===== config.mk =====
export PLATFORM = ihp-sg13g2
export DESIGN_NAME = mandelbrot_coord_gen_flat
export DESIGN_NICKNAME = d
export VERILOG_FILES = /design/src/rtl/mandelbrot_pkg.sv /design/src/rtl/mandelbrot_coord_gen_if.sv /design/src/rtl/mandelbrot_coord_gen.sv /design/src/flat_wrapper.sv
export SDC_FILE = /design/constraint.sdc
export NUM_CORES = 1
export LEC_CHECK = 0
export BUFFER_PORTS_ARGS = -buffer_cell sg13g2_buf_2
export CAP_MARGIN = 5
export CORE_MARGIN = 17
export CORE_UTILIZATION = 60
export DETAILED_ROUTE_END_ITERATION = 8
export MAX_ROUTING_LAYER = Metal4
export PLACE_DENSITY_LB_ADDON = 0.3
export SLEW_MARGIN = 15
export SYNTH_ARGS = -nofsm -noshare
export SYNTH_HDL_FRONTEND = slang
export SYNTH_SLANG_ARGS = --single-unit

===== constraint.sdc =====
create_clock -name clk -period 6.25 [get_ports clk]
set_input_delay 1.25 -clock clk [delete_from_list [all_inputs] [get_ports clk]]
set_output_delay 1.25 -clock clk [all_outputs]
set_load 0.05 [all_outputs]

===== src/rtl/mandelbrot_pkg.sv =====
`default_nettype none
// ============================================================================
// Module      : mandelbrot_pkg
// Description : Shared definitions for the Mandelbrot pipeline. Holds the
//               Q4.28 fixed-point format used by both the coordinate
//               generator and the iteration unit, the default frame geometry
//               and the coordinate generator state encoding.
// Revision    : 1.0 - initial release
// ============================================================================
package mandelbrot_pkg;

    // Q4.28 signed fixed point: 4 integer bits (incl. sign), 28 fraction bits
    localparam int              COORD_W   = 32;
    localparam int              FRAC_BITS = 28;
    localparam logic [31:0]     ONE       = 32'h1000_0000;

    // Default frame geometry
    localparam int              DEF_H_RES = 640;
    localparam int              DEF_V_RES = 480;

    // Coordinate generator state encoding
    typedef enum logic [0:0] {
        IDLE = 1'b0,
        RUN  = 1'b1
    } gen_state_t;

endpackage : mandelbrot_pkg
`default_nettype wire


===== src/rtl/mandelbrot_coord_gen_if.sv =====
`default_nettype none
// ============================================================================
// Module      : mandelbrot_coord_gen_if
// Description : Valid/ready coordinate stream between the coordinate
//               generator (master) and the iteration unit / pixel placement
//               logic (slave).
//   cr, ci     : complex coordinate of the beat, Q4.28
//   x, y       : pixel column / row of the beat
//   sof        : beat is pixel (0,0)
//   eol        : beat is the last pixel of a line
//   eof        : beat is the last pixel of the frame
//   valid_out  : beat present (driven by master)
//   ready_in   : beat accepted (driven by slave)
// Revision    : 1.0 - initial release
// ============================================================================
interface mandelbrot_coord_gen_if #(
    parameter int XW = 10,
    parameter int YW = 10
);
    import mandelbrot_pkg::*;

    logic [COORD_W-1:0] cr;
    logic [COORD_W-1:0] ci;
    logic [XW-1:0]      x;
    logic [YW-1:0]      y;
    logic               sof;
    logic               eol;
    logic               eof;
    logic               valid_out;
    logic               ready_in;

    modport master (
        output cr, ci, x, y, sof, eol, eof, valid_out,
        input  ready_in
    );

    modport slave (
        input  cr, ci, x, y, sof, eol, eof, valid_out,
        output ready_in
    );

endinterface : mandelbrot_coord_gen_if
`default_nettype wire


===== src/rtl/mandelbrot_coord_gen.sv =====
`default_nettype none
// ============================================================================
// Module      : mandelbrot_coord_gen
// Description : Raster-scan coordinate source for the Mandelbrot pipeline.
//               A start pulse (while idle) latches the viewport and emits
//               H_RES x V_RES beats, one per pixel, on a valid/ready stream.
//               Coordinates are accumulated incrementally (no multiplier):
//               cr = x_start + x*step, ci = y_start - y*step, modulo 2^32.
// Ports       :
//   clk        in   clock
//   reset      in   synchronous, active-low reset
//   start      in   one-cycle frame request, honoured only while idle
//   x_start    in   real part of top-left pixel, Q4.28
//   y_start    in   imaginary part of top-left pixel, Q4.28
//   step       in   per-pixel increment, Q4.28
//   busy       out  frame in progress
//   frame_done out  one-cycle pulse after the last beat transfers
//   stream     master side of mandelbrot_coord_gen_if
// Revision    : 1.0 - initial release
// ============================================================================
module mandelbrot_coord_gen
    import mandelbrot_pkg::*;
#(
    parameter int H_RES = DEF_H_RES,
    parameter int V_RES = DEF_V_RES,
    parameter int XW    = 10,
    parameter int YW    = 10
) (
    input  wire logic               clk,
    input  wire logic               reset,
    input  wire logic               start,
    input  wire logic [COORD_W-1:0] x_start,
    input  wire logic [COORD_W-1:0] y_start,
    input  wire logic [COORD_W-1:0] step,
    output logic                    busy,
    output logic                    frame_done,
    mandelbrot_coord_gen_if.master  stream
);

    localparam logic [XW-1:0] c_x_last = XW'(H_RES - 1);
    localparam logic [YW-1:0] c_y_last = YW'(V_RES - 1);

    gen_state_t         r_state;
    logic [COORD_W-1:0] r_x_start;
    logic [COORD_W-1:0] r_step;
    logic [COORD_W-1:0] r_cr;
    logic [COORD_W-1:0] r_ci;
    logic [XW-1:0]      r_x;
    logic [YW-1:0]      r_y;
    logic               r_valid;
    logic               r_busy;
    logic               r_frame_done;

    gen_state_t         w_state_nxt;
    logic [COORD_W-1:0] w_x_start_nxt;
    logic [COORD_W-1:0] w_step_nxt;
    logic [COORD_W-1:0] w_cr_nxt;
    logic [COORD_W-1:0] w_ci_nxt;
    logic [XW-1:0]      w_x_nxt;
    logic [YW-1:0]      w_y_nxt;
    logic               w_valid_nxt;
    logic               w_busy_nxt;
    logic               w_frame_done_nxt;

    logic               w_xfer;
    logic               w_last_col;
    logic               w_last_row;

    assign w_xfer     = r_valid & stream.ready_in;
    assign w_last_col = (r_x == c_x_last);
    assign w_last_row = (r_y == c_y_last);

    // ------------------------------------------------------------------------
    // State and datapath registers
    // ------------------------------------------------------------------------
    always_ff @(posedge clk) begin
        if (!reset) begin
            r_state      <= IDLE;
            r_x_start    <= '0;
            r_step       <= '0;
            r_cr         <= '0;
            r_ci         <= '0;
            r_x          <= '0;
            r_y          <= '0;
            r_valid      <= 1'b0;
            r_busy       <= 1'b0;
            r_frame_done <= 1'b0;
        end else begin
            r_state      <= w_state_nxt;
            r_x_start    <= w_x_start_nxt;
            r_step       <= w_step_nxt;
            r_cr         <= w_cr_nxt;
            r_ci         <= w_ci_nxt;
            r_x          <= w_x_nxt;
            r_y          <= w_y_nxt;
            r_valid      <= w_valid_nxt;
            r_busy       <= w_busy_nxt;
            r_frame_done <= w_frame_done_nxt;
        end
    end

    // ------------------------------------------------------------------------
    // Next-state / next-datapath logic. Every register holds unless a start
    // is accepted in IDLE or a beat transfers in RUN, which keeps the beat
    // stable under backpressure.
    // ------------------------------------------------------------------------
    always_comb begin
        w_state_nxt      = r_state;
        w_x_start_nxt    = r_x_start;
        w_step_nxt       = r_step;
        w_cr_nxt         = r_cr;
        w_ci_nxt         = r_ci;
        w_x_nxt          = r_x;
        w_y_nxt          = r_y;
        w_valid_nxt      = r_valid;
        w_busy_nxt       = r_busy;
        w_frame_done_nxt = 1'b0;

        case (r_state)
            IDLE: begin
                if (start) begin
                    // ci is loaded directly from y_start and only ever
                    // decremented, so y_start itself need not be kept.
                    w_x_start_nxt = x_start;
                    w_step_nxt    = step;
                    w_cr_nxt      = x_start;
                    w_ci_nxt      = y_start;
                    w_x_nxt       = '0;
                    w_y_nxt       = '0;
                    w_valid_nxt   = 1'b1;
                    w_busy_nxt    = 1'b1;
                    w_state_nxt   = RUN;
                end
            end

            RUN: begin
                if (w_xfer) begin
                    if (!w_last_col) begin
                        w_x_nxt  = r_x + XW'(1);
                        w_cr_nxt = r_cr + r_step;
                    end else if (!w_last_row) begin
                        // Next line: rows descend the imaginary axis
                        w_x_nxt  = '0;
                        w_y_nxt  = r_y + YW'(1);
                        w_cr_nxt = r_x_start;
                        w_ci_nxt = r_ci - r_step;
                    end else begin
                        // eof beat accepted; coordinates simply hold
                        w_valid_nxt      = 1'b0;
                        w_busy_nxt       = 1'b0;
                        w_frame_done_nxt = 1'b1;
                        w_state_nxt      = IDLE;
                    end
                end
            end

            default: begin
                w_state_nxt = IDLE;
            end
        endcase
    end

    // ------------------------------------------------------------------------
    // Outputs. Markers are qualified by valid so they read 0 whenever no
    // beat is present (x=y=0 after reset would otherwise decode as sof).
    // ------------------------------------------------------------------------
    assign stream.cr        = r_cr;
    assign stream.ci        = r_ci;
    assign stream.x         = r_x;
    assign stream.y         = r_y;
    assign stream.valid_out = r_valid;
    assign stream.sof       = r_valid & (r_x == '0) & (r_y == '0);
    assign stream.eol       = r_valid & w_last_col;
    assign stream.eof       = r_valid & w_last_col & w_last_row;
    assign busy             = r_busy;
    assign frame_done       = r_frame_done;

endmodule : mandelbrot_coord_gen
`default_nettype wire


===== src/flat_wrapper.sv =====
// flat-port wrapper written by rule: the top's interface ports become plain ports
module mandelbrot_coord_gen_flat import mandelbrot_pkg::*;
#(
    parameter int H_RES = DEF_H_RES,
    parameter int V_RES = DEF_V_RES,
    parameter int XW    = 10,
    parameter int YW    = 10
)
  (clk, reset, start, x_start, y_start, step, busy, frame_done, stream_cr, stream_ci, stream_x, stream_y, stream_sof, stream_eol, stream_eof, stream_valid_out, stream_ready_in);
  mandelbrot_coord_gen_if #(.XW(XW), .YW(YW)) stream_i ();
  input  wire logic clk;
  input  wire logic reset;
  input  wire logic start;
  input  wire logic [COORD_W-1:0] x_start;
  input  wire logic [COORD_W-1:0] y_start;
  input  wire logic [COORD_W-1:0] step;
  output logic busy;
  output logic frame_done;
  output wire logic [$bits(stream_i.cr)-1:0] stream_cr;
  output wire logic [$bits(stream_i.ci)-1:0] stream_ci;
  output wire logic [$bits(stream_i.x)-1:0] stream_x;
  output wire logic [$bits(stream_i.y)-1:0] stream_y;
  output wire logic [$bits(stream_i.sof)-1:0] stream_sof;
  output wire logic [$bits(stream_i.eol)-1:0] stream_eol;
  output wire logic [$bits(stream_i.eof)-1:0] stream_eof;
  output wire logic [$bits(stream_i.valid_out)-1:0] stream_valid_out;
  input wire logic [$bits(stream_i.ready_in)-1:0] stream_ready_in;
  assign stream_cr = stream_i.cr;
  assign stream_ci = stream_i.ci;
  assign stream_x = stream_i.x;
  assign stream_y = stream_i.y;
  assign stream_sof = stream_i.sof;
  assign stream_eol = stream_i.eol;
  assign stream_eof = stream_i.eof;
  assign stream_valid_out = stream_i.valid_out;
  assign stream_i.ready_in = stream_ready_in;
  mandelbrot_coord_gen #(.H_RES(H_RES), .V_RES(V_RES), .XW(XW), .YW(YW)) u_core (.clk(clk), .reset(reset), .start(start), .x_start(x_start), .y_start(y_start), .step(step), .busy(busy), .frame_done(frame_done), .stream(stream_i));
endmodule

Yosys cells after proc, flatten, opt, wreduce, memory -nomap -nowiden
Index checks and enable logic that the tools add are counted.

storage, ports and cells
  register bits = 151
  input port bits = 100
  output and inout port bits = 90
  logic and storage cells = 64

cells by class
  $add $sub $neg = 4
  bitwise logic cells = 6
  equal/unequal tests = 8
  multiplexer cells = 30
  reductions and logical operators = 7

operators with widths
  cell                   number
  $mux 32                8
  $pmux 32 s2            2
  $mux 10                7
  $pmux 10 s2            2
  $add 32x32->32         1
  $sub 32x32->32         1
  $add 10x1->10 const B  2
  $logic_not 10->1       2
  $reduce_and 4->1       3
  $eq 10x10->1 const B   1
  $eq 10x9->1 const B    1
  $ne 2x2->1 const B     5
  $mux 1                 9
  $and 1x1->1            5
  $pmux 1 s2             2
  $ne 3x3->1 const B     1
  $reduce_and 3->1       1
  $reduce_and 2->1       1
  $not 1->1              1

Logic depth before layout (Yosys ltp)
Gate-level depths: netlist of the first run.

  depth after elaboration = 5
  depth in mapped cells = 17
  depth with buffers taken out = 14

Least setup slack after synthesis of the first run
OpenSTA, ideal clock, no wires.

  kind = reg2out
  start point = register u_core.r_x[0], in the netlist u_core.stream.x[0]
  end point = output stream_eof
  stages on the path, launching flop included = 9
  arrival = 1,865 ps
  setup slack = 3,135 ps
  buffers on the path = 2
  data required time = 5,000 ps
  path through = dfrbpq_1 buf_1 and4_1 and2_1 nand2_1 or4_1 buf_1 nor2_1 and2_1

between the ends
  longest elaborated chain between the ends = 3

RTL lines
  item                    line                         RTL
  from (decl)             mandelbrot_coord_gen.sv:48   logic [XW-1:0] r_x;
  from (signal assigned)  mandelbrot_coord_gen.sv:94   r_x <= w_x_nxt;
  $eq 10x10->1            mandelbrot_coord_gen.sv:70   assign w_last_col = (r_x == c_x_last);
  $and 1x1->1             --
  via stream_eol          flat_wrapper.sv:24           output wire logic [$bits(stream_i.eol)-1:0] stream_eol;
  $and 1x1->1             mandelbrot_coord_gen.sv:174  assign stream.eof = r_valid & w_last_col & w_last_row;
  to (decl)               flat_wrapper.sv:25           output wire logic [$bits(stream_i.eof)-1:0] stream_eof;

The timed path passes the listed nets, and every way through them passes these cells.

Final worst setup path of the first run
  start point = register u_core.r_step[1]
  end point = register u_core.r_ci[30], in the netlist u_core.stream.ci[30]

between the ends
  longest elaborated chain between the ends = 5

RTL lines
  item                    line                         RTL
  from (decl)             mandelbrot_coord_gen.sv:45   logic [COORD_W-1:0] r_step;
  from (signal assigned)  mandelbrot_coord_gen.sv:91   r_step <= w_step_nxt;
  $sub 32x32->32          mandelbrot_coord_gen.sv:146  w_ci_nxt = r_ci - r_step;
  $mux 32                 mandelbrot_coord_gen.sv:141  end else if (!w_last_row) begin
  $mux 32                 mandelbrot_coord_gen.sv:138  if (!w_last_col) begin
  $mux 32                 mandelbrot_coord_gen.sv:137  if (w_xfer) begin
  $pmux 32 s2             mandelbrot_coord_gen.sv:119  case (r_state)
  to (signal assigned)    mandelbrot_coord_gen.sv:93   r_ci <= w_ci_nxt;
  to (decl)               mandelbrot_coord_gen.sv:47   logic [COORD_W-1:0] r_ci;

No other way between the ends. The select of a mux whose other input is x is not followed.
A chain may end at the register's enable or synchronous reset.

==> impl.org, run 1 <==
** Synthesis
- Synthesis inferred 151 register bits.
- By area the synthesized netlist is led by dfrbpq_1 (38%), a21oi_1 (8.3%), nand2_1 (8.0%), xnor2_1 (5.5%), o21ai_1 (5.5%).
- Cell type contributing the most total cell area after synthesis :: dfrbpq_1
- The synthesized netlist contains 33 unique library cells.
- Sequential area share after synthesis :: 38.0%
- Number of instances in the synthesized netlist :: 1456
- The mapped netlist covers 0.0195 mm².
- Number of synthesis warnings :: 1
- The most used flip-flop cell after synthesis is dfrbpq_1.
- Commonest cells post-synth :: nand2_1 (214), a21oi_1 (179), dfrbpq_1 (151), buf_1 (126), nor2_1 (126)
- A synthesized cell averages 13.4 µm².
- Most used standard cell by instance count after synthesis :: nand2_1
- Summed over its instances, the top area cell type makes up 38.0% of the synthesized netlist area.

** CTS
- Number of buffers inserted by post-CTS setup repair :: 0
- The H-tree generated during clock tree synthesis spans 5 levels.
- Library cell used as clock root buffer :: buf_8
- Post_cts resized :: 0
- Clock-pin slew was measured on the worst setup and hold paths at 0.03 ns.
- In this run, CTS created clock tree buffers numbering 49.
- The number of hold buffers added after CTS was 0.
- Total clock sinks :: 151
- Buffer levels on the longest clock path :: 3
- TritonCTS built the clock tree.
- The clock reaches the later pin of the worst-skew pair after 0.37 ns.

** Worst setup path
- Count of cells along the worst register-to-register path :: 14
- Reg2Reg Launch Point :: u_core.r_step[1]
- Last element of the critical path :: u_core.stream.ci[30]
- Worst setup path start :: u_core.r_step[1]
- Sort of element at the start of the critical path :: flip-flop
- Across all register-to-register paths, the minimum setup slack is 3.18 ns.
- Worst path required time :: 6.48 ns
- Worst Setup End Kind :: flip-flop
- End of the worst register-to-register path :: u_core.stream.ci[30]
- Setup Crit Path Kind :: flip-flop to flip-flop
- At the worst endpoint, the arrival time is 3.30 ns.
- Of all nets on the critical path, the largest fanout is 7.

** Layout
- The final layout contains 1930 nets.
- After filler insertion, the fill cell instance count of the layout stands at 1544.
- Area growth from synthesis to layout :: 21.5%
- In the final layout, the share of cells above drive strength 1 is 13.3%.
- After routing the design area is 0.0237 mm².
- Diodes inserted :: 0
- After the flow finishes, the layout carries non-filler instances totaling 1837.

** Die
- The total area inside the core boundary comes to 0.0319 mm².
- Tap insertion was completed with 0 tapcells.
- Effective utilization at floorplan :: 61.1%
- The die covers 0.0459 mm².
- Boundary pin count :: 190
- Die W :: 214 µm
- Cell Rows :: 47
- Die span in y :: 214 µm

** Timing
- RSZ-0062 raised after global routing :: no
- At the pin with the least slew margin, the transition time is 0.464 ns.
- Clock tree skew after final layout :: 0.00614 ns
- Static timing analysis puts the maximum clock frequency at 326 MHz.
- Fin crit period :: 3.07 ns
- Worst-case headroom to the max-slew limit :: 81.5%
- Number of failing hold endpoints at the final stage :: 0
- On the final layout, the worst hold slack is 0.299 ns.
- Max Transition Viols Final :: 0
- The final critical path takes up 49.1% of the cycle.
- The number of max-fanout violations in the final report was 1.
- Count of final setup violators :: 0
- After routing, the total negative slack on setup checks comes to 0 ns.

** Global route
- Number of antenna violations at the first check in global routing :: 0
- GRT Resource Usage Total :: 18.6%
- Entering global routing, the biggest net connects 17 pins.
- Overflow left after global routing :: 0
- Number of global-route vias before repair :: 11074
- Global-route wire length before repair :: 73.0 mm

** Placed design
- Routability Congestion :: 0.678
- Detailed placement finished with a half-perimeter wire length of 36.7 mm.
- Count of buffers inserted at the top-level ports :: 189
- Placed Area :: 0.0221 mm²
- Number of placed instances with taps included :: 1779

** Route
- Violation count after the first detailed-routing iteration :: 737
- Wires add up to 46.8 mm.
- In the routed layout, each cell is associated on average with a via count of 6.16.
- Number of iterations in the first detailed-routing pass :: 5
- After detailed routing, the number of remaining DRC violations is 0.
- Average wire length per cell after detail routing :: 25.5 µm
- Number of vias after detailed routing :: 11308
- The detail route stage leaves a number of antenna-violating nets equal to 0.

** Power
- Across the VDD grid, the largest voltage drop is 3.98 mV.
- Areal power density over the cells :: 131 mW/mm²
- Summed over all cells, the static leakage comes to 638 nW.

** Run
- Across the run, the number of max-cap violations was 0.

** Run status
- Result of the run :: finished with violations
- The final reports fail on fanout limit.

** Hold path
- The tightest min-delay check is of the flip-flop to flip-flop type.
==> logic make-up (layout without fill, tap and decap cells) <==
kind of cell	Yosys count	count (layout)	share of synthesized area [%]
muxes	12	12	1.12
DFF	151	151	38.0
xor gates and xnor gates	102	102	7.60
AOI/OAI and AO/OA	392	392	20.2
buffers and inverters	186	417	6.76
other	1	151	0.0373
and+or+nand+nor	612	612	26.3
==> worst min path at each step <==
stage                    startpoint  slack [ns]              endpoint  depth (start not counted)
2_1_floorplan  u_core.r_x_start[27]        0.28  u_core.r_x_start[27]                          2
3_3_place_gp   u_core.r_x_start[16]        0.29  u_core.r_x_start[16]                          2
3_5_place_dp    u_core.r_x_start[8]        0.29   u_core.r_x_start[8]                          2
4_1_cts        u_core.r_x_start[12]        0.30  u_core.r_x_start[12]                          2
5_1_grt        u_core.r_x_start[15]        0.32  u_core.r_x_start[15]                          2
6_report       u_core.r_x_start[12]        0.30  u_core.r_x_start[12]                          2
==> metrics by stage <==
step	util [%]	worst slack, ns	power, mW
final	74.2	3.18	3.09
after global routing	74.2	2.97	3.20
after CTS	74.2	3.26	3.08
after detailed placement	69.3	3.29	1.97
after global placement	69.3	3.35	1.95
after floorplan	-	3.14	1.82
==> where the power goes <==
group          internal (mW)  switching [mW]
combinational          0.199           0.338
clock                  0.763           0.352
sequential              1.39          0.0534
==> final cells by class <==
cell class	count	area, µm²	share of cell area (%)
Inverter	51	278	1.17
Sequential cell	151	7400	31.3
Timing Repair Buffer	308	2580	10.9
Clock inverter	9	49.0	0.207
Tie cell	151	1100	4.63
Clock buffer	49	1500	6.36
Multi-Input combinational cell	1118	10800	45.5
==> worst max-delay path: stages (launching register included) <==
cell	delay, ns
dfrbpq_1	0.27
nand2b_2	0.09
a221oi_1	0.29
o21ai_1	0.20
a21o_1	0.18
a221oi_1	0.41
a21oi_2	0.11
nor4_1	0.22
nor4_2	0.12
a221oi_1	0.20
nor4_1	0.14
nor3_2	0.23
xnor2_1	0.17
o21ai_1	0.10
a221oi_1	0.16
==> placed cells by master, fill, tap and decap left out, drive strengths merged, types with 34 or more instances in the layout <==
master  count
buf       357
nand2     214
a21oi     181
dfrbpq    151
tiehi     151
nor2      126
o21ai     118
xnor2      74
inv        60
nor3       59
nor2b      53
a221oi     43
nand3      39
nand2b     34
==> flip-flops by register name, indices dropped and copies added, names as in the netlist <==
signal / flops
u_core.stream.valid_out: 1
u_core.r_step: 32
u_core.r_state: 1
u_core.stream.cr: 32
u_core.stream.x: 10
u_core.r_x_start: 32
u_core.stream.ci: 32
u_core.frame_done: 1
u_core.stream.y: 10
==> layer usage <==
metal,GRT usage [%],vias up,wire length [µm]
Metal5,-,-,0
Metal4,0.442,0,2920
Metal3,21.1,500,20800
Metal2,33.5,5133,23100
Metal1,-,5675,-
(Power assumes the default switching activity.)
==> run 2: changes to the inputs <==
--- a/config.mk
+++ b/config.mk
@@ -8,7 +8,7 @@
 export BUFFER_PORTS_ARGS = -buffer_cell sg13g2_buf_2
 export CAP_MARGIN = 5
 export CORE_MARGIN = 17
-export CORE_UTILIZATION = 60
+export CORE_UTILIZATION = 59
 export DETAILED_ROUTE_END_ITERATION = 8
 export MAX_ROUTING_LAYER = Metal4
 export PLACE_DENSITY_LB_ADDON = 0.3
==> constraint.sdc (replaced) <==
create_clock -name clk -period 3.2 [get_ports clk]
set_input_delay 0.64 -clock clk [delete_from_list [all_inputs] [get_ports clk]]
set_output_delay 0.64 -clock clk [all_outputs]
set_load 0.05 [all_outputs]
==> impl.org, run 2 (same netlist as run 1, synthesis figures left out) <==
** Die
- Tap cells :: 0 (unchanged)
- Cell Rows :: 47 (unchanged)
- CORE AREA :: 0.0321 mm² (was 0.0319 mm²)
- The initial core utilization came to 60.6% (was 61.1%).
- Area enclosed by the die boundary :: 0.0465 mm² (was 0.0459 mm²)
- The die width was 216 µm (was 214 µm).
- Die span in y :: 216 µm (was 214 µm)
- Boundary pin count :: 190 (unchanged)

** Run
- The number of max-cap violations came to 0 (unchanged).

** Power
- The maximum VDD drop is 6.24 mV (was 3.98 mV).
- The areal power density over the cells was 255 mW/mm² (was 131 mW/mm²).
- The leakage dissipation was 660 nW (was 638 nW).

** CTS
- Buffer levels on the longest clock path :: 3 (unchanged)
- The post-cts sizing count was 0 (unchanged).
- The count of buffers added by post-CTS timing repair for setup was 0 (unchanged).
- The number of buffers added by the clock tree synthesis step was 49 (unchanged).
- The clock tree root buffer cell is buf_8 (unchanged).
- Clock latency of the later-clocked register in the worst-skew pair :: 0.37 ns (about the same)
- TritonCTS clock tree :: built (unchanged)
- The number of hold-repair buffers added at the cts stage came to 0 (unchanged).
- The clock sink total came to 151 (unchanged).
- CTS H-Tree Depth :: 5 (unchanged)
- Clock-pin slew reported for the worst setup and hold paths after clock tree synthesis :: 0.03 ns (about the same)

** Route
- The detailed-route via count came to 11310 (was 11308).
- The post-detailed-route via-to-cell ratio is 6.11 (was 6.16).
- The number of DRC violations after detailed routing came to 0 (unchanged).
- The routed wirelength normalized by instance count is 25.5 µm (about the same).
- The routed wire length came to 47.2 mm (was 46.8 mm).
- Violation count after the first detailed-routing iteration :: 720 (was 737)
- The number of detailed-route iterations in the first pass came to 5 (unchanged).
- Post-route antenna net violation count :: 0 (unchanged)

** Worst setup path
- Critical path's most frequent cell :: a221oi_1 (unchanged)
- The kind of end point of the critical path is a flip-flop (unchanged).
- The critical path data arrival time is 3.07 ns (was 3.30 ns).
- Sort of element at the start of the critical path :: flip-flop (unchanged)
- The startpoint-to-endpoint class of the critical path is flip-flop to flip-flop (unchanged).
- Delay of the slowest critical-path stage :: 0.32 ns (was 0.41 ns)
- Critical path, cell by cell: nand2b_2, a221oi_1, o21ai_1, a21o_1, a221oi_1, a21oi_2, nor4_1, nor4_2, a221oi_1, nor4_1, nor3_2, xnor2_1, o21ai_1, a221oi_1 (unchanged).
- The data required time of the worst path came to 3.43 ns (was 6.48 ns).
- The cell with the biggest individual delay on the critical path is a221oi_1 (unchanged).
- The maximum fanout count along the critical path was 7 (unchanged).

** Timing
- The number of max-fanout violations in the final report is 1 (unchanged).
- Worst-case headroom to the max-slew limit :: 81.7% (was 81.5%)
- RSZ-0062 raised after global routing :: no (unchanged)
- The share of the cycle needed by the critical path after routing is 88.9% (was 49.1%).
- Fin crit period :: 2.85 ns (was 3.07 ns)
- The fmax was 351 MHz (was 326 MHz).
- The worst setup margin was 0.355 ns (was 3.18 ns).
- Count of final setup violators :: 0 (unchanged)
- The clock skew was 0.00674 ns (was 0.00614 ns).
- Number of failing hold endpoints at the final stage :: 0 (unchanged)
- Setup TNS :: 0 ns (unchanged)
- The measured slew at the worst slew-check pin is 0.459 ns (was 0.464 ns).
- Worst hold slack :: 0.297 ns (was 0.299 ns)
- The final max-slew violation count was 0 (unchanged).

** Global route
- Number of antenna violations at the first check in global routing :: 0 (unchanged)
- The global-route wire length before repair was 73.1 mm (was 73.0 mm).
- The combined global-route utilization of all metal layers was 18.5% (was 18.6%).
- Pin count of the biggest net entering global routing :: 17 (unchanged)
- The number of global-route vias before repair came to 11012 (was 11074).
- Overflow left after global routing :: 0 (unchanged)

** Run status
- Result of the run :: finished with violations (unchanged)
- Violations in the final reports: fanout limit (unchanged).

** Hold path
- The worst min-delay path category is flip-flop to flip-flop (unchanged).

** Placed design
- The worst-case setup slack after placement is 0.429 ns (was 3.29 ns).
- Count of buffers inserted at the top-level ports :: 189 (unchanged)
- The global placer's final weighted congestion was 0.662 (was 0.678).
- The total placed cells including tap cells is 1792 (was 1779).
- The HPWL after detailed placement was 37.0 mm (was 36.7 mm).

** Layout
- Commonest non-fill, non-tap cell in the layout :: nand2_1 (unchanged)
- The number of antenna cells inserted came to 0 (unchanged).
- Final cell utilization of the core :: 73.9% (was 74.2%)
- Area growth from synthesis to layout :: 22.0% (was 21.5%)
- Top library cells by usage in the layout, fill and taps aside: nand2_1 (214), buf_2 (189), a21oi_1 (179) (unchanged).
- Post-layout instance count excluding filler cells :: 1850 (was 1837)
- The layout net count is 1943 (was 1930).
- Share of final-layout standard cells stronger than drive strength 1 :: 13.3% (about the same)
[run 2: cell count changes in the layout (fill, tap and decap cells not counted), sizes merged]
cell,before,now
buf,357,370
[run 2: worst paths after layout]
kind	endpoint	depth (start not counted)	from	slack, ns
setup reg to reg	u_core.stream.ci[30]	14	u_core.r_step[1]	0.35
hold reg to reg	u_core.r_x_start[7]	2	u_core.r_x_start[7]	0.30
setup / recovery	u_core.stream.ci[30]	14	u_core.r_step[1]	0.35
hold / removal	u_core.r_x_start[7]	2	u_core.r_x_start[7]	0.30
[run 2: critical path, delay by kind of cell, from the launching register on]
| family | cells | cell delay, ns |
|---|---|---|
| compound gates | 8 | 1.52 |
| simple gates | 5 | 0.75 |
| flops | 1 | 0.27 |
| xor+xnor | 1 | 0.15 |
[run 2: through the flow]
stage | instance area [µm²] | power, mW
6_report | 23800 | 6.05
5_1_grt | 23800 | 6.25
4_1_cts | 23800 | 6.03
3_5_place_dp | 22200 | 3.86
3_3_place_gp | 22200 | 3.82
2_1_floorplan | 20600 | 3.56
[run 2: metal layers]
metal   vias up  wire length, µm  global-route usage [%]  share of wire (%)
Metal5        -                0                       -                  0
Metal4        0             2630                   0.351                5.6
Metal3      463            21300                    21.4                 45
Metal2     5150            23200                    32.9                 49
Metal1     5697                -                       -                  -
[run 2: cell type report]
cell class | instances | area [µm²]
Clock buffer | 49 | 1500
Multi-Input combinational cell | 1118 | 10800
Inverter | 51 | 278
Sequential cell | 151 | 7400
Tie cell | 151 | 1100
Timing Repair Buffer | 321 | 2680
Clock inverter | 9 | 49.0
Fill cell | 1534 | 8390
[run 2: report_power, final]
part | internal (mW) | total (mW) | switching, mW
Sequential | 2.70 | 2.81 | 0.103
Clock | 1.49 | 2.18 | 0.692
Combinational | 0.393 | 1.06 | 0.664
Total | 4.59 | 6.05 | 1.46
==> run 3: changes to the inputs <==
--- a/config.mk
+++ b/config.mk
@@ -9,6 +9,7 @@
 export CAP_MARGIN = 5
 export CORE_MARGIN = 17
 export CORE_UTILIZATION = 59
+export CTS_BUF_LIST = sg13g2_buf_2
 export DETAILED_ROUTE_END_ITERATION = 8
 export MAX_ROUTING_LAYER = Metal4
 export PLACE_DENSITY_LB_ADDON = 0.3
==> impl.org, run 3 (same netlist as run 1, synthesis figures left out) <==
** Placed design
- Placed wire-length estimate after detailed placement :: 37.0 mm (unchanged)
- Count of buffers inserted at the top-level ports :: 189 (unchanged)
- The worst-case setup slack after placement is 0.429 ns (unchanged).
- The global placer's final weighted congestion was 0.662 (unchanged).

** Global route
- GRT Resource Usage Total :: 18.0% (was 18.5%)
- Number of antenna violations at the first check in global routing :: 0 (unchanged)
- The global-route wire length before repair is 71.7 mm (was 73.1 mm).
- Overflow left after global routing :: 0 (unchanged)
- The number of global-route vias before repair is 10963 (was 11012).
- Pin count of the biggest net entering global routing :: 17 (unchanged)

** Route
- Metal3 Routed Length :: 21.1 mm (was 21.3 mm)
- The post-detailed-route via-to-cell ratio came to 6.05 (was 6.11).
- The routed wire length was 46.1 mm (was 47.2 mm).
- Sum of Metal4 wire segment lengths after detailed routing :: 2.40 mm (was 2.63 mm)
- Number of vias after detailed routing :: 11196 (was 11310)
- Post-route antenna net violation count :: 0 (unchanged)
- DRC violation count after routing :: 0 (unchanged)
- The initial detailed-routing violation count came to 761 (was 720).
- Number of iterations in the first detailed-routing pass :: 5 (unchanged)
- The routed wirelength normalized by instance count was 24.9 µm (was 25.5 µm).
- The length of routed wiring on Metal2 was 22.7 mm (was 23.2 mm).

** Power
- Switching share of power :: 27.0% (was 24.1%)
- VDD IR max :: 4.44 mV (was 6.24 mV)
- The areal power density over the cells came to 204 mW/mm² (was 255 mW/mm²).
- The switching power was 1.25 mW (was 1.46 mW).
- The part of the power in registers is 60.0% (was 46.4%).
- Leak pwr :: 683 nW (was 660 nW)
- The combinational group share of total power came to 22.7% (was 17.5%).
- The internal power came to 3.38 mW (was 4.59 mW).
- The clock network fraction of total power is 17.3% (was 36.1%).

** CTS
- The clock sink total was 151 (unchanged).
- The depth of the CTS H-tree came to 5 (unchanged).
- The insertion delay of the later-clocked pin in the worst-skew pair is 0.46 ns (was 0.37 ns).
- Post-cts hold buffer count :: 0 (unchanged)
- Clock-pin slew reported for the worst setup and hold paths after clock tree synthesis :: 0.06 ns (was 0.03 ns)
- Buffer levels on the longest clock path :: 3 (unchanged)
- The clock tree root buffer cell is buf_2 (was buf_8).
- Number of clock buffers inserted by TritonCTS :: 49 (unchanged)
- TritonCTS clock tree :: built (unchanged)
- Post_cts resized :: 0 (unchanged)
- Number of buffers inserted by post-CTS setup repair :: 0 (unchanged)

** Layout
- Top library cells by usage in the layout, fill and taps aside :: buf_2 (238), nand2_1 (214), a21oi_1 (179) (was nand2_1 (214), buf_2 (189), a21oi_1 (179))
- The most common cell after layout, fill and taps aside is buf_2 (was nand2_1).
- The ratio of cells with drive above 1 in the final layout is 13.3% (unchanged).
- Diodes inserted :: 0 (unchanged)
- The layout net count is 1943 (unchanged).
- The area added between synthesis and finish was 16.5% (was 22.0%).

** Timing
- Clock tree skew after final layout :: 0.0204 ns (was 0.00674 ns)
- The final critical path time including I/O delays and setup is 2.84 ns (was 2.85 ns).
- RSZ-0062 raised after global routing: no (unchanged).
- Worst-Margin Slew :: 0.446 ns (was 0.459 ns)
- The number of max-fanout violations in the final report is 1 (unchanged).
- Highest Clock Rate :: 352 MHz (was 351 MHz)
- Setup slack of the critical path after layout :: 0.360 ns (was 0.355 ns)
- The headroom to the max-slew limit came to 82.2% (was 81.7%).
- The final-report setup violation count is 0 (unchanged).
- Number of failing hold endpoints at the final stage :: 0 (unchanged)
- The final max-slew violation count was 0 (unchanged).
- The share of the cycle needed by the critical path after routing was 88.7% (was 88.9%).
- Setup TNS :: 0 ns (unchanged)

** Hold path
- The worst min-delay path startpoint is u_core.r_x_start[7] (unchanged).
- HP Class :: flip-flop to flip-flop (unchanged)
- The destination of the worst hold path is u_core.r_x_start[7] (unchanged).
- Worst hold path depth :: 2 (unchanged)

** Run status
- Violations in the final reports :: fanout limit (unchanged)
- Result of the run :: finished with violations (unchanged)

** Die
- Die span in y :: 216 µm (unchanged)
- Boundary pin count :: 190 (unchanged)
- The initial core utilization was 60.6% (unchanged).
- Die W :: 216 µm (unchanged)
- Cell Rows :: 47 (unchanged)
- Tap cells :: 0 (unchanged)
- The total die area is 0.0465 mm² (unchanged).
- CORE AREA :: 0.0321 mm² (unchanged)

** Worst setup path
- The origin of the critical flop-to-flop path is u_core.r_step[2] (was u_core.r_step[1]).
- Sort of element at the start of the critical path :: flip-flop (unchanged)
- The kind of end point of the critical path was a flip-flop (unchanged).
- WP data arrival :: 3.15 ns (was 3.07 ns)
- Worst path required time :: 3.51 ns (was 3.43 ns)
- The depth of the most critical reg-to-reg path came to 15 (was 14).
- The maximum fanout count along the critical path came to 6 (was 7).
- Setup Crit Path Kind :: flip-flop to flip-flop (unchanged)
- End of the worst register-to-register path :: u_core.stream.cr[27] (was u_core.stream.ci[30])
- Setup slack on the worst flop-to-flop path :: 0.36 ns (was 0.35 ns)

** Run
- The number of max-cap violations came to 0 (unchanged).
## run 3: changes by cell type in the layout (fill, tap and decap cells not counted)
cell    before  now
buf_16      16    0
buf_8       33    0
buf_2      189  238
## run 3: layer usage
metal	vias to the layer above	share of wire, %	global-route usage [%]
Metal4	0	5.2	0.323
Metal3	422	46	21.4
Metal5	-	0	-
Metal1	5683	-	-
Metal2	5091	49	31.5
## run 3: worst max-delay path, stage by stage (launching register included)
cell and delay, ns:
dfrbpq_1 0.23, buf_1 0.17, nor2_1 0.08, a21o_1 0.14
a221oi_1 0.34, a21o_1 0.25, a21oi_1 0.09, or3_1 0.21
a221oi_1 0.20, nor2_1 0.17, a221oi_1 0.19, o21ai_1 0.14
o21ai_1 0.15, xnor2_1 0.13, o21ai_1 0.07, a221oi_1 0.12
## run 3: through the flow
stage / area, µm² / hold slack (ns) / instances / total power, mW / utilization [%]
after global routing: 22700 / 0.265 / 1850 / 4.84 / 70.6
final: 22700 / 0.307 / 1850 / 4.64 / 70.6
after floorplan: 20600 / 0.275 / 1606 / 3.56 / -
after global placement: 22200 / 0.284 / 1792 / 3.82 / 69.1
after CTS: 22700 / 0.309 / 1850 / 4.62 / 70.6
after detailed placement: 22200 / 0.291 / 1792 / 3.86 / 69.1
## run 3: how the worst max path moves through the flow
| stage | startpoint | end | slack, ns | cells after the start |
|---|---|---|---|---|
| 2_1_floorplan | u_core.stream.cr[2] | u_core.stream.cr[28] | 0.65 | 16 |
| 3_3_place_gp | u_core.r_step[1] | u_core.stream.ci[31] | 0.53 | 14 |
| 3_5_place_dp | u_core.r_step[1] | u_core.stream.ci[31] | 0.43 | 14 |
| 4_1_cts | u_core.r_step[1] | u_core.stream.ci[30] | 0.39 | 14 |
| 5_1_grt | u_core.r_step[2] | u_core.stream.cr[27] | 0.12 | 15 |
| 6_report | u_core.r_step[2] | u_core.stream.cr[27] | 0.36 | 15 |
## run 3: final cells by class
| class | instances | area [µm²] |
|---|---|---|
| multi-input combinational | 1118 | 10800 |
| fill | 1650 | 9450 |
| sequential | 151 | 7400 |
| timing repair buffer | 321 | 2680 |
| tie | 151 | 1100 |
| clock buffer | 49 | 445 |
| inverter | 51 | 278 |
| clock inverter | 9 | 49.0 |
## run 3: power by group through the flow
stage / clock, mW / combinational, mW / sequential, mW
after floorplan: 0 / 0.679 / 2.88
after global placement: 0 / 1.01 / 2.82
after detailed placement: 0 / 1.03 / 2.82
after CTS: 0.801 / 1.04 / 2.78
after global routing: 0.892 / 1.15 / 2.79
final: 0.803 / 1.05 / 2.78
